===== src/rtl/spi_pkg.sv =====
// Shared SPI link definitions: receiver FSM encodings and the default word
// length used by both the receive and transmit sides of the link.
package spi_pkg;

    // Receiver FSM encodings
    localparam logic [1:0] IDLE = 2'b00;
    localparam logic [1:0] RECV = 2'b01;

    // Default bits per SPI word, shared with the transmit-side logic
    localparam int SPI_DATA_LENGTH = 8;

    // Bit counter width for a given word length; one spare bit so the
    // counter can hold DATA_LENGTH itself without wrapping
    function automatic int cnt_width(input int data_length);
        return $clog2(data_length) + 1;
    endfunction

endpackage


===== src/rtl/spi_sck_edge.sv =====
// SPI input conditioning: optional 2-flop synchronizers on ss/sck/rx
// (enabled by defining SPI_RX_SYNC_EN) followed by an sck rising-edge
// detector. Without the macro the inputs are assumed clk-synchronous.
module spi_sck_edge (
    input  logic clk,
    input  logic prst,
    input  logic ss,
    input  logic sck,
    input  logic rx,
    output logic sck_rise,
    output logic ss_s,
    output logic rx_s
);

    logic sck_s;
    logic sck_q;

`ifdef SPI_RX_SYNC_EN
    logic [1:0] ss_sync;
    logic [1:0] sck_sync;
    logic [1:0] rx_sync;

    // Two-stage synchronizers; ss resets to its inactive (high) level
    always_ff @(posedge clk or posedge prst) begin
        if (prst) begin
            ss_sync  <= 2'b11;
            sck_sync <= 2'b00;
            rx_sync  <= 2'b00;
        end else begin
            ss_sync  <= {ss_sync[0], ss};
            sck_sync <= {sck_sync[0], sck};
            rx_sync  <= {rx_sync[0], rx};
        end
    end

    assign ss_s  = ss_sync[1];
    assign sck_s = sck_sync[1];
    assign rx_s  = rx_sync[1];
`else
    assign ss_s  = ss;
    assign sck_s = sck;
    assign rx_s  = rx;
`endif

    // Previous sck level for rising-edge detection
    always_ff @(posedge clk or posedge prst) begin
        if (prst) begin
            sck_q <= 1'b0;
        end else begin
            sck_q <= sck_s;
        end
    end

    assign sck_rise = sck_s & ~sck_q;

endmodule


===== src/rtl/spi_rx.sv =====
// SPI slave receiver (mode 0, MSB first). Assembles DATA_LENGTH-bit words
// from MOSI and offers them downstream with a valid/ack handshake; flags
// overrun and truncated frames. Define SPI_RX_SYNC_EN to synchronize the
// SPI pins into clk (adds 2 clk of latency).
//
// Handshake: valid rises when a word is stored in data and stays high, with
// data stable, until a cycle with valid&ack. That cycle transfers the word;
// valid drops on the next edge unless a new word completes in the same
// cycle, in which case data is replaced and valid stays high. A word that
// completes while valid is high and ack is low is dropped and ovr pulses.
module spi_rx
    import spi_pkg::*;
#(
    parameter int DATA_LENGTH = SPI_DATA_LENGTH
) (
    input  logic                   clk,
    input  logic                   prst,
    input  logic                   ss,
    input  logic                   sck,
    input  logic                   rx,
    output logic [DATA_LENGTH-1:0] data,
    output logic                   valid,
    input  logic                   ack,
    output logic                   ovr,
    output logic                   frame_err,
    output logic [1:0]             fsm_state
);

    localparam int CW = cnt_width(DATA_LENGTH);
    localparam logic [CW-1:0] LAST_BIT = CW'(DATA_LENGTH - 1);

    logic                   sck_rise;
    logic                   ss_s;
    logic                   rx_s;
    logic [1:0]             state;
    logic [DATA_LENGTH-1:0] sh;
    logic [CW-1:0]          cnt;
    logic                   sample;
    logic                   word_done;
    logic                   frame_abort;
    logic [DATA_LENGTH-1:0] shifted;

    spi_sck_edge u_edge (
        .clk      (clk),
        .prst     (prst),
        .ss       (ss),
        .sck      (sck),
        .rx       (rx),
        .sck_rise (sck_rise),
        .ss_s     (ss_s),
        .rx_s     (rx_s)
    );

    assign sample      = sck_rise & ~ss_s;
    assign shifted     = {sh[DATA_LENGTH-2:0], rx_s};
    assign word_done   = (state == RECV) && sample && (cnt == LAST_BIT);
    assign frame_abort = (state == RECV) && ss_s;
    assign fsm_state   = state;

    // Receive FSM: shift register and bit counter
    always_ff @(posedge clk or posedge prst) begin
        if (prst) begin
            state <= IDLE;
            sh    <= '0;
            cnt   <= '0;
        end else begin
            case (state)
                IDLE: begin
                    if (sample) begin
                        sh    <= shifted;
                        cnt   <= CW'(1);
                        state <= RECV;
                    end
                end
                RECV: begin
                    if (ss_s) begin
                        // Truncated frame: discard the partial word
                        sh    <= '0;
                        cnt   <= '0;
                        state <= IDLE;
                    end else if (sample) begin
                        sh <= shifted;
                        if (cnt == LAST_BIT) begin
                            cnt   <= '0;
                            state <= IDLE;
                        end else begin
                            cnt <= cnt + CW'(1);
                        end
                    end
                end
                default: begin
                    cnt   <= '0;
                    state <= IDLE;
                end
            endcase
        end
    end

    // Output register, handshake and single-cycle error flags
    always_ff @(posedge clk or posedge prst) begin
        if (prst) begin
            data      <= '0;
            valid     <= 1'b0;
            ovr       <= 1'b0;
            frame_err <= 1'b0;
        end else begin
            ovr       <= 1'b0;
            frame_err <= frame_abort;
            if (word_done) begin
                if (!valid || ack) begin
                    data  <= shifted;
                    valid <= 1'b1;
                end else begin
                    ovr <= 1'b1;
                end
            end else if (valid && ack) begin
                valid <= 1'b0;
            end
        end
    end

endmodule


===== config.mk =====
export PLATFORM = ihp-sg13g2
export DESIGN_NAME = spi_rx
export DESIGN_NICKNAME = d
export VERILOG_FILES = /design/src/rtl/spi_pkg.sv /design/src/rtl/spi_sck_edge.sv /design/src/rtl/spi_rx.sv
export SDC_FILE = /design/constraint.sdc
export NUM_CORES = 1
export LEC_CHECK = 0
export BUFFER_PORTS_ARGS = -buffer_cell sg13g2_buf_4
export CORE_AREA = 20 20 83 86
export DETAILED_ROUTE_END_ITERATION = 16
export DIE_AREA = 0 0 103 106
export GPL_ROUTABILITY_DRIVEN = 0
export GPL_TIMING_DRIVEN = 1
export PLACE_DENSITY = 0.74
export SYNTH_ARGS = -nofsm -noshare
export SYNTH_HDL_FRONTEND = slang
export SYNTH_HIERARCHICAL = 1
export SYNTH_SLANG_ARGS = --single-unit

===== constraint.sdc =====
create_clock -name clk -period 2.2 [get_ports clk]
set_input_delay 0.11 -clock clk [delete_from_list [all_inputs] [get_ports clk]]
set_output_delay 0.11 -clock clk [all_outputs]
set_load 0.01 [all_outputs]

* After elaboration in Yosys (flattened, before gate mapping)
Index checks and enable logic that the tools add are counted.
Word-level totals: register bits 26, input bits 6, output and inout bits 13
Operators by class: add/sub/neg operators 1, equal/unequal tests 6, multiplexer cells 18, bitwise operators 4, reductions and logical operators 13
Operator list (count):
- $mux 4 | 4
- $mux 8 | 2
- $pmux 8 s2 | 1
- $mux 2 | 4
- $pmux 4 s2 | 1
- $reduce_and 2->1 | 3
- $mux 1 | 5
- $add 4x1->4 const B | 1
- $eq 4x3->1 const B | 1
- $logic_and 1x1->1 | 4
- $pmux 2 s2 | 1
- $reduce_bool 2->1 | 2
- $ne 3x2->1 const B | 1
- $ne 3x3->1 const B | 1
- $reduce_and 3->1 | 1
- $and 1x1->1 | 2
- $eq 2x1->1 const B | 1
- $logic_not 2->1 | 1
- $ne 2x1->1 const B | 1
- $ne 2x2->1 const B | 1
- $not 1->1 | 2
- $logic_not 1->1 | 1
- $logic_or 1x1->1 | 1

* Longest topological paths before layout
Gate-level depths: netlist of the first run.
depth in word-level cells 7, depth in mapped cells 7, mapped depth without buffers 5

* Cells and area by module
Netlist of the first run, hierarchy kept.
Modules (own cells, without submodules):
- spi_rx | instances 1, cells each 98, area an instance 1877.9 um^2
- spi_sck_edge | instances 1, cells each 5, area an instance 81.6 um^2

* Least setup slack after synthesis of the first run
No wires, ideal clock.
path kind reg-to-reg, start point register u_edge.sck_q, end point register data[1], setup time 0.122 ns, arrival time 0.880 ns, data required time 2.078 ns, path slack 1.198 ns, stages on the path, launching flop included 8, buffers on the path 2, path through dfrbpq_1 nor2b_2 buf_4 nand2_2 nor4_2 nor2b_2 buf_8 mux2_1
Between the ends: word-level cells in the longest chain between the ends 6
Ends and longest elaborated chain:
- from (decl) | line spi_sck_edge.sv:16 | logic sck_q;
- from (signal assigned) | line spi_sck_edge.sv:50 | sck_q <= sck_s;
- $not 1->1 | line spi_sck_edge.sv:54 | assign sck_rise = sck_s & ~sck_q;
- $and 1x1->1 | line spi_sck_edge.sv:54
- via sck_rise | line spi_rx.sv:32 | logic sck_rise;
- $and 1x1->1 | line spi_rx.sv:54 | assign sample = sck_rise & ~ss_s;
- $logic_and 1x1->1 (2 in series) | line spi_rx.sv:56 | assign word_done = (state == RECV) && sample && (cnt == LAST_BIT);
- $reduce_and 2->1 (no source line)
- to (signal assigned) | line spi_rx.sv:111 | data <= shifted;
- to (decl) | line spi_rx.sv:21 | output logic [DATA_LENGTH-1:0] data,
The timed path passes the listed nets, and every way through them passes these cells. A chain may end at the register's enable or synchronous reset.

* Worst setup path in the final report of the first run
start point input sck, end point register data[1]
Between the ends: word-level cells in the longest chain between the ends 5
Ends and longest elaborated chain:
- from (decl) | line spi_rx.sv:19 | input logic sck,
- $and 1x1->1 | line spi_sck_edge.sv:54
- via sck_rise | line spi_rx.sv:32
- $and 1x1->1 | line spi_rx.sv:54
- $logic_and 1x1->1 (2 in series) | line spi_rx.sv:56
- $reduce_and 2->1 (no source line)
The timed path passes the listed nets, and every way through them passes these cells.

==> results.md, run 1 <==
* Outcome: finished, final reports clean
* IO Port Bufs at 17
* Clock tree root buffer cell: buf_2
* Arrival time reported for the critical path endpoint at 1.47 ns
* Initial core utilization at 51.9%
* Average via count per standard cell at 5.81
* Number of buffers added for setup after CTS at 0
* R2R Setup Slk at between 0.9 and 1 ns
* Largest stage delay, worst path at 0.35 ns
* H-tree levels at 2
* Actual slew at the worst max-slew pin at 0.218 ns
* Diode insertion count for antenna repair at 0
* Final number of setup-violating endpoints at 0
* Largest net degree at the start of global routing at 9
* Clock tree buffer depth at 2
* Max Fanout on Critical Path at 8
* Multi-input combinational cell area at 675 um2
* Worst path top cell family by delay: simple AND/OR/NAND/NOR gates
* Sequential cell area at 1180 um2
* Instance count of the mapped netlist at 103
* Number of antenna violations at the first check in global routing at 0
* Tot GR Track Use at 4.17%
* Post-Syn Area at slightly below 2000 um2
* Worst path cell trace: dlygate4sd3_1 -> buf_4 -> nor2b_2 -> nand2_2 -> nor4_2 -> nor2b_2 -> mux2_1
* DRC violations left at 0
* R2R depth at 4
* Fmax at about 720 MHz
* Leakage power at 0.108 uW
* Max Slew Vio Count at 0
* GRT overflow at 0
* Yosys top cell area share at between 60% and 70%
* Routed WL at 2920 um
* Floorplan die area at 10900 um2
* Die Wd at 103 um
* Startpoint kind of the worst setup timing path: input pin
* Worst clock skew at 0.00668 ns
* Flops & latches, synth at 24
* Worst IR drop on VDD at 2110 uV
* Die height at 106 um
* Skew-Pair Late Insertion Delay at approximately 0.20 ns
* Power density over the cells at roughly 350 nW/um2
* Total power draw at 792 uW
* TritonCTS clock tree: built
* Cell type with the largest total area after synthesis: dfrbpq_1
* Average detailed-routed wire length per instance at 23.2 um
* Unrepaired setup endpoints after global routing: no
* Vias in the first global route at 808
* Crit path top cell by count: nor2b_2
* Antenna viol nets, final at 0
* Number of DRC violations after detailed-routing iteration 0 at 26
* Avg Synthesized Cell Area at 19.0 um2
* Tmin final at 1.39 ns
* Via total after detailed routing at between 700 and 800
* Post-route cell area at 2240 um2
* Final hold violation count at 0
* Sequential-to-total area share from yosys stat at approximately three fifths
* Sum Neg Setup Slack at 0 ns
* Min-delay worst type: input pin to flop
* Number of maximum-capacitance violations at 0
* Fraction of layout cells with a size suffix above 1 at 21.4%
* Number of rows in the core area at 16
* Clk slew on worst S/H paths at 0.07 ns
* Syn-to-layout area delta at 14.5%
* Well tap count at 0
* Fin nets at 134
* Global-route wire length before repair at 4880 um
* Critical path type: input pin to flop
* Number of fill cells at 198
* Category of the worst setup path capture point: flop
* Pins over their fanout limit at 0
* First-pass DRT Iterations at 4
* Net count after synthesis at between 100 and 150
* CTS Buf Count at 5
* Warning count from the yosys run at 4
* Total stage count of the critical path at 7
* Total core area at roughly 3800 um2
* Tcrit/Tclk final at 63.0%
* Top-Level Pins at 19
* Half-perimeter wire length of the detailed placement result at about 2300 um
* Distinct cell type count of the synthesized netlist at 21
* Top post-synthesis cells by area: dfrbpq_1 (60%), mux2_1 (7.4%), o21ai_1 (5.6%)
* Standard cell with the maximum stage delay on the critical path: dlygate4sd3_1
* Worst slew margin at 91.3%
* Number of buffers and inverters on the critical path at 2
* CTS sink cnt at 24
* Instance area after placement at 2180 um2
* Critical path data required time at 2.28 ns
* Number of cells on the worst hold path at 2
kinds of logic (layout without fill, tap and decap cells):
group                  count (synthesis)  in the layout  synth area share (%)
AOI/OAI and AO/OA                     21             21                  10.1
buffers and inverters                 12             35                  5.19
DFF                                   24             24                  60.0
muxes                                  8              8                  7.41
other                                  1              1                 0.370
and+or+nand+nor                       37             37                  16.9
cells in the mapped netlist, drive strengths merged:
master	number
and2	3
mux2	8
nor4	1
nor2	4
o21ai	12
nand2	13
inv	5
a22oi	1
dfrbpq	24
a221oi	1
or2	1
buf	7
a21oi	7
nor3	3
nand3	1
nor2b	11
tielo	1
report_power, final:
part	total, uW	switching [uW]	internal, uW
clock network	129	83.2	45.4
registers	618	10.6	607
logic	45.3	25.4	19.8
cells in the final DEF, fill, tap and decap left out, types with 5 or more instances in the layout:
cell type and count:
a21oi_1 7, buf_1 7, buf_2 5, buf_4 17
dfrbpq_1 24, inv_1 5, mux2_1 8, nand2_1 12
nor2b_1 8, o21ai_1 12
final timing paths:
kind,end,from
worst min register to register,cnt[3],cnt[3]
min in group asynchronous,u_edge/sck_q,prst
worst max-delay path,data[1],sck
max in group asynchronous,data[5],prst
worst min-delay path,fsm_state[0],ss
worst max register to register,data[1],cnt[1]
per-layer routing:
metal	global-route usage (%)	up-vias	part of all wire (%)	wire length, um
Metal5	0	-	0	0
Metal4	0	0	0.79	23
Metal3	6.45	10	45	1300
Metal2	10.9	318	55	1600
Metal1	-	404	-	-
state kept, by name, summed over array words and instances (netlist names):
register / flops
data: 8
sh: 7
cnt: 4
frame_err: 1
fsm_state: 1
ovr: 1
u_edge/sck_q: 1
valid: 1
through the flow:
stage | std cells | setup WS [ns] | hold WS (ns) | utilization [%]
after global placement | 120 | 1.03 | 0.205 | 57.8
after floorplan | 103 | 1.20 | 0.142 | -
after global routing | 126 | 0.745 | 0.0523 | 59.5
after CTS | 126 | 0.821 | 0.0618 | 59.5
final | 126 | 0.814 | 0.0669 | 59.5
after detailed placement | 120 | 0.990 | 0.208 | 57.8
repair_timing:
action,CTS,global route
endpoints found under the setup margin,0,0
hold buffers,1,0
gates resized for setup,0,0
hold endpoints to repair,1,0
layout make-up:
cell class / count / share of cell area, %
Tie cell: 1 / 0.323
Sequential cell: 24 / 52.4
Inverter: 5 / 1.21
Multi-Input combinational cell: 66 / 30.1
Timing Repair Buffer: 25 / 14.0
Clock buffer: 5 / 2.02
No activity file was read; power rests on OpenSTA's default activity.
==> inputs of run 2 (changes only) <==
==> constraint.sdc (replaced) <==
create_clock -name clk -period 1.4 [get_ports clk]
set_input_delay 0.07 -clock clk [delete_from_list [all_inputs] [get_ports clk]]
set_output_delay 0.07 -clock clk [all_outputs]
set_load 0.01 [all_outputs]
==> run 2 against run 1 <==
Final cell count grew 0.79%. Die area is the same. Clock power grew 57%. Global-route usage grew 0.13 points. Via count is the same. First-iteration DRC count grew 96%. Cell area grew 0.73%. Count of clock-buffer cells in the layout is the same. Sequential share of layout area shrank 0.38 points. Sequential power grew 57%.
==> results.md, run 2 (synthesis gave the netlist of run 1 again) <==
* Skew-Pair Late Insertion Delay at 0.20 ns
* CTS Buf Count at 5
* Number of maximum-capacitance violations at 0
* P_sw at between 150 and 200 uW
* Tmin final at 1.29 ns
* Top Registers: data x8, sh x7, cnt x4
* Arrival time reported for the critical path endpoint at 1.37 ns
* Vias in the first global route at 790
* Seq pwr share at 77.9%
* Most frequent cells in the layout: dfrbpq_1 (24), buf_4 (17), nand2_1 (12), o21ai_1 (12)
* Die Wd at 103 um
* Fin nets at 135
* Number of rows in the core area at 16
* Average via count per standard cell at 5.76
* Well tap count at 0
* Worst path cell trace: dlygate4sd3_1 -> buf_4 -> nor2b_2 -> nand2_2 -> nor4_2 -> nor2b_2 -> mux2_1
* Combinational share of power at 5.8%
* Startpoint of the lowest-slack register-to-register path: cnt[1]
* Number of instances resized during post-cts repair at 0
* Standard cell with the maximum stage delay on the critical path: dlygate4sd3_1
* Clock tree root buffer cell: buf_2
* Average detailed-routed wire length per instance at 22.7 um
* Half-perimeter wire length of the detailed placement result at 2240 um
* Startpoint kind of the worst setup timing path: input pin
* R2R Setup Slk at 0.21 ns
* DRC violations left at 0
* Origin of the worst setup path: sck
* Largest net degree at the start of global routing at 9
* Max Slew Vio Count at 0
* Sum Neg Setup Slack at 0 ns
* Inst Count DP at 120
* Unrepaired setup endpoints after global routing: no
* Leakage power at 0.109 uW
* Fmax at 776 MHz
* Layout Utilization at 59.9%
* Total power draw at 1250 uW
* Die height at 106 um
* Final number of setup-violating endpoints at 0
* First-pass DRT Iterations at 4
* Register with the most flip-flops: data
* Syn-to-layout area delta at 15.4%
* Critical path data required time at roughly 1.5 ns
* Pins over their fanout limit at 0
* Global-route wire length before repair at ~4900 um
* Tcrit/Tclk final at between 90% and 100%
* Floorplan die area at 10900 um2
* Via total after detailed routing at 732
* Number of DRC violations after detailed-routing iteration 0 at 51
* Min-delay worst type: input pin to asynchronous set/reset pin
* Final cell count without fillers at 127
* H-tree levels at 2
* Most common library cell in the layout ignoring fill and taps: dfrbpq_1
* Tot GR Track Use at 4.31%
* Actual slew at the worst max-slew pin at 0.215 ns
* Routed WL at between 2000 and 3000 um
* GRT overflow at 0
* Max Fanout on Critical Path at 8
* Category of the worst setup path capture point: flop
* Worst IR drop on VDD at roughly 3200 uV
* Worst clock skew at 0.00913 ns
* Total core area at about 3800 um2
* Power density over the cells at 552 nW/um2
* Sw Share at 15.1%
* Largest stage delay, worst path at roughly 0.35 ns
* DR WL Metal4 at 55 um
* Fraction of layout cells with a size suffix above 1 at 21.3%
* Number of flip-flops under the largest register name at 8
* Final hold violation count at 0
* Number of antenna violations at the first check in global routing at 0
* Critical path type: input pin to flop
* CTS sink cnt at 24
* Worst slew margin at 91.4%
* Clock tree buffer depth at 2
* Clk slew on worst S/H paths at 0.07 ns
* Routed length on Metal3 at 1280 um
* IO Port Bufs at 17
* Diode insertion count for antenna repair at 0
* Part of the total power dissipated in the clock network at ~16%
* Antenna viol nets, final at 0
* Crit path top cell by count: nor2b_2
* Outcome: finished, final reports clean
* P_int at 1060 uW
* Top-Level Pins at 19
* Detailed-routing wirelength on Metal2 at about 1500 um
* Initial core utilization at around 52%
* TritonCTS clock tree: built
-- run 2: path summary, 6_finish.rpt --
| path | depth (start not counted) | end |
|---|---|---|
| min in group clk | 2 | data[0] |
| min reg2reg | 2 | cnt[3] |
| max | 7 | data[3] |
| min | 2 | u_edge/sck_q |
| max in group asynchronous | 3 | data[4] |
| max reg2reg | 4 | data[3] |
-- run 2: final cells by class --
cell class	instances	area [um2]
inverters	5	27.2
multi-input cells	66	675
repair buffers	26	330
tie cells	1	7.26
flip-flops and latches	24	1180
clock buffers	5	45.4
fillers	193	1510
-- run 2: through the flow --
step	instance area [um2]	setup slack (ns)	hold slack, ns
5_1_grt	2260	0.0316	0.0231
3_5_place_dp	2180	0.227	0.167
4_1_cts	2240	0.119	0.00932
3_3_place_gp	2180	0.265	0.166
6_report	2260	0.112	0.0560
2_1_floorplan	1960	0.398	0.102
-- run 2: timing repair --
action | CTS | global route
setup buffers | 0 | 0
endpoints found under the setup margin | 0 | 0
hold buffers | 1 | 1
hold endpoints to repair | 1 | 1
-- run 2: metal layers --
metal | vias to the layer above | part of all wire [%] | global-route usage, %
Metal1 | 409 | - | -
Metal4 | 0 | 1.9 | 0
Metal3 | 9 | 44 | 6.71
Metal5 | - | 0 | 0
Metal2 | 314 | 54 | 11.2
-- run 2: power by group through the flow --
stage	Combinational, uW	Clock (uW)	Sequential, uW
6_report	72.6	203	971
5_1_grt	83.5	241	970
4_1_cts	70.7	216	970
3_5_place_dp	68.9	0	988
3_3_place_gp	67.8	0	988
2_1_floorplan	47.5	0	984
-- run 2: critical path, delay by kind of cell --
kind	cells	cell delay (ns)
buffers and inverters	2	0.44
muxes	1	0.21
and+or+nand+nor	4	0.66
==> inputs of run 3 (changes only) <==
--- a/config.mk
+++ b/config.mk
@@ -6,12 +6,14 @@
 export NUM_CORES = 1
 export LEC_CHECK = 0
 export BUFFER_PORTS_ARGS = -buffer_cell sg13g2_buf_4
-export CORE_AREA = 20 20 83 86
+export CELL_PAD_IN_SITES_DETAIL_PLACEMENT = 1
+export CELL_PAD_IN_SITES_GLOBAL_PLACEMENT = 2
+export CORE_MARGIN = 20
+export CORE_UTILIZATION = 37
 export DETAILED_ROUTE_END_ITERATION = 16
-export DIE_AREA = 0 0 103 106
 export GPL_ROUTABILITY_DRIVEN = 0
 export GPL_TIMING_DRIVEN = 1
-export PLACE_DENSITY = 0.74
+export PLACE_DENSITY_LB_ADDON = 0.1
 export SYNTH_ARGS = -nofsm -noshare
 export SYNTH_HDL_FRONTEND = slang
 export SYNTH_HIERARCHICAL = 1
==> run 3 against run 2 <==
Count of clock-buffer cells in the layout is the same. Combinational power grew 0.7%. Sequential power grew 0.6%. Worst setup slack gained 0.016 ns. Worst hold slack gained 0.025 ns. Global-route usage shrank 0.49 points. Die area grew 16%. Maximum frequency grew 1.3%. Non-clock buffer count grew 1. Critical path type unchanged. Critical endpoint is now data[4]. Largest cell class unchanged. Highest routed layer unchanged.
==> results.md, run 3 (synthesis gave the netlist of run 1 again) <==
* Outcome: finished, final reports clean
* Worst IR drop on VDD at 2990 uV
* Top-Level Pins at 19
* Floorplan die area at 12700 um2
* Routed WL at ~3300 um
* Startpoint of the lowest-slack register-to-register path: cnt[1]
* Worst clock skew at ~0.0040 ns
* Arrival time reported for the critical path endpoint at 1.34 ns
* Average detailed-routed wire length per instance at approximately 26 um
* Largest net degree at the start of global routing at 9
* Initial core utilization at approximately two fifths
* Number of flip-flops under the largest register name at 8
* Inst Count DP at 121
* Final number of setup-violating endpoints at 0
* Register with the most flip-flops: data
* Final cell count without fillers at 128
* Critical path type: input pin to flop
* Clock tree buffer depth at 2
* Fin nets at 136
* Global-route wire length before repair at ~5200 um
* Vias in the first global route at 829
* Max Slew Vio Count at 0
* Diode insertion count for antenna repair at 0
* Clk slew on worst S/H paths at around 0.040 ns
* Critical path data required time at 1.47 ns
* Multi-input combinational cell area at 675 um2
* Max Fanout on Critical Path at 8
* Number of antenna violations at the first check in global routing at 0
* Pins over their fanout limit at 0
* Unrepaired setup endpoints after global routing: no
* H-tree levels at 2
* Most frequent cells in the layout: dfrbpq_1 (24), buf_4 (22), nand2_1 (12), o21ai_1 (12)
* Number of maximum-capacitance violations at 0
* Clock tree root buffer cell: buf_4
* Origin of the worst setup path: sck
* Syn-to-layout area delta at 17.5%
* First-pass DRT Iterations at 4
* Actual slew at the worst max-slew pin at 0.215 ns
* Antenna viol nets, final at 0
* Final hold violation count at 0
* Die Wd at 113 um
* Sequential cell area at 1180 um2
* Number of DRC violations after detailed-routing iteration 0 at 20
* Tcrit/Tclk final at 90.8%
* Sum Neg Setup Slack at 0 ns
* Most common library cell in the layout ignoring fill and taps: dfrbpq_1
* Total core area at around 4900 um2
* DRC violations left at 0
* Tot GR Track Use at 3.82%
* Top Registers: data x8, sh x7, cnt x4
* Startpoint kind of the worst setup timing path: input pin
* Worst slew margin at 91.4%
* Die height at 113 um
* Tmin final at approximately 1.3 ns
* Via total after detailed routing at ~730
* CTS Buf Count at 5
* Half-perimeter wire length of the detailed placement result at ~2700 um
* IO Port Bufs at 17
* Number of rows in the core area at 18
* TritonCTS clock tree: built
* Fraction of layout cells with a size suffix above 1 at 21.9%
* CTS sink cnt at 24
* Skew-Pair Late Insertion Delay at 0.19 ns
* Fmax at between 700 and 800 MHz
* Average via count per standard cell at 5.72
* Power density over the cells at 572 nW/um2
* Min-delay worst type: input pin to asynchronous set/reset pin
* Leakage power at 0.165 uW
* Well tap count at 0
* GRT overflow at 0
* Category of the worst setup path capture point: flop
* Number of fill cells at 330
-- run 3: cell types whose count changed in the layout (fill, tap and decap cells not counted) --
cell / before / now
buf_4: 17 / 22
dlygate4sd3_1: 2 / 1
buf_2: 5 / 0
buf_1: 7 / 8
buf_8: 0 / 1
-- run 3: worst paths after layout --
path / cells after the start / slack [ns] / end
max in group asynchronous: 3 / 0.86 / data[4]
setup / recovery: 8 / 0.13 / data[4]
hold / removal: 2 / 0.08 / u_edge/sck_q
setup reg to reg: 5 / 0.29 / data[4]
min in group clk: 2 / 0.08 / data[0]
hold reg to reg: 2 / 0.31 / cnt[3]
-- run 3: final cells by class --
cell class / instances / share of cell area, %
Inverter: 5 / 1.18
Multi-Input combinational cell: 66 / 29.3
Tie cell: 1 / 0.315
Clock buffer: 5 / 3.15
Sequential cell: 24 / 51.1
Timing Repair Buffer: 27 / 15.0
-- run 3: through the flow --
stage	setup slack, ns	instance area, um2	hold WS (ns)	power (uW)	utilization (%)
floorplan	0.398	1960	0.102	1030	-
global placement	0.248	2190	0.165	1060	44.4
detailed placement	0.209	2190	0.167	1060	44.4
finish	0.128	2300	0.0809	1320	46.7
global route	0.0577	2300	0.0692	1360	46.7
CTS	0.0320	2280	0.0781	1330	46.2
-- run 3: worst max-delay path, cell delays in order --
cell and delay [ns]:
dlygate4sd3_1 0.35, buf_4 0.09, nor2b_2 0.15, nand2_2 0.11, nor4_2 0.15, nor2b_2 0.16, buf_8 0.09, mux2_1 0.16
-- run 3: per-layer routing --
metal | wire length (um) | global-route usage [%] | share of wire (%) | up-vias
Metal5 | 0 | 0 | 0 | -
Metal4 | 20 | 0 | 0.60 | 0
Metal3 | 1560 | 6.44 | 47 | 3
Metal2 | 1760 | 9.18 | 53 | 318
Metal1 | - | - | - | 411
-- run 3: power by group --
group | internal [uW] | switching (uW) | total [uW]
Combinational | 31.5 | 41.6 | 73.1
Clock | 132 | 135 | 266
Sequential | 960 | 17.5 | 977
Total | 1120 | 194 | 1320
-- run 3: timing repair --
item | in CTS | in global routing
resized for setup | 0 | 0
endpoints found under the setup margin | 0 | 8
hold endpoints to repair | 1 | 0
hold buffers | 1 | 0
setup buffers | 0 | 1
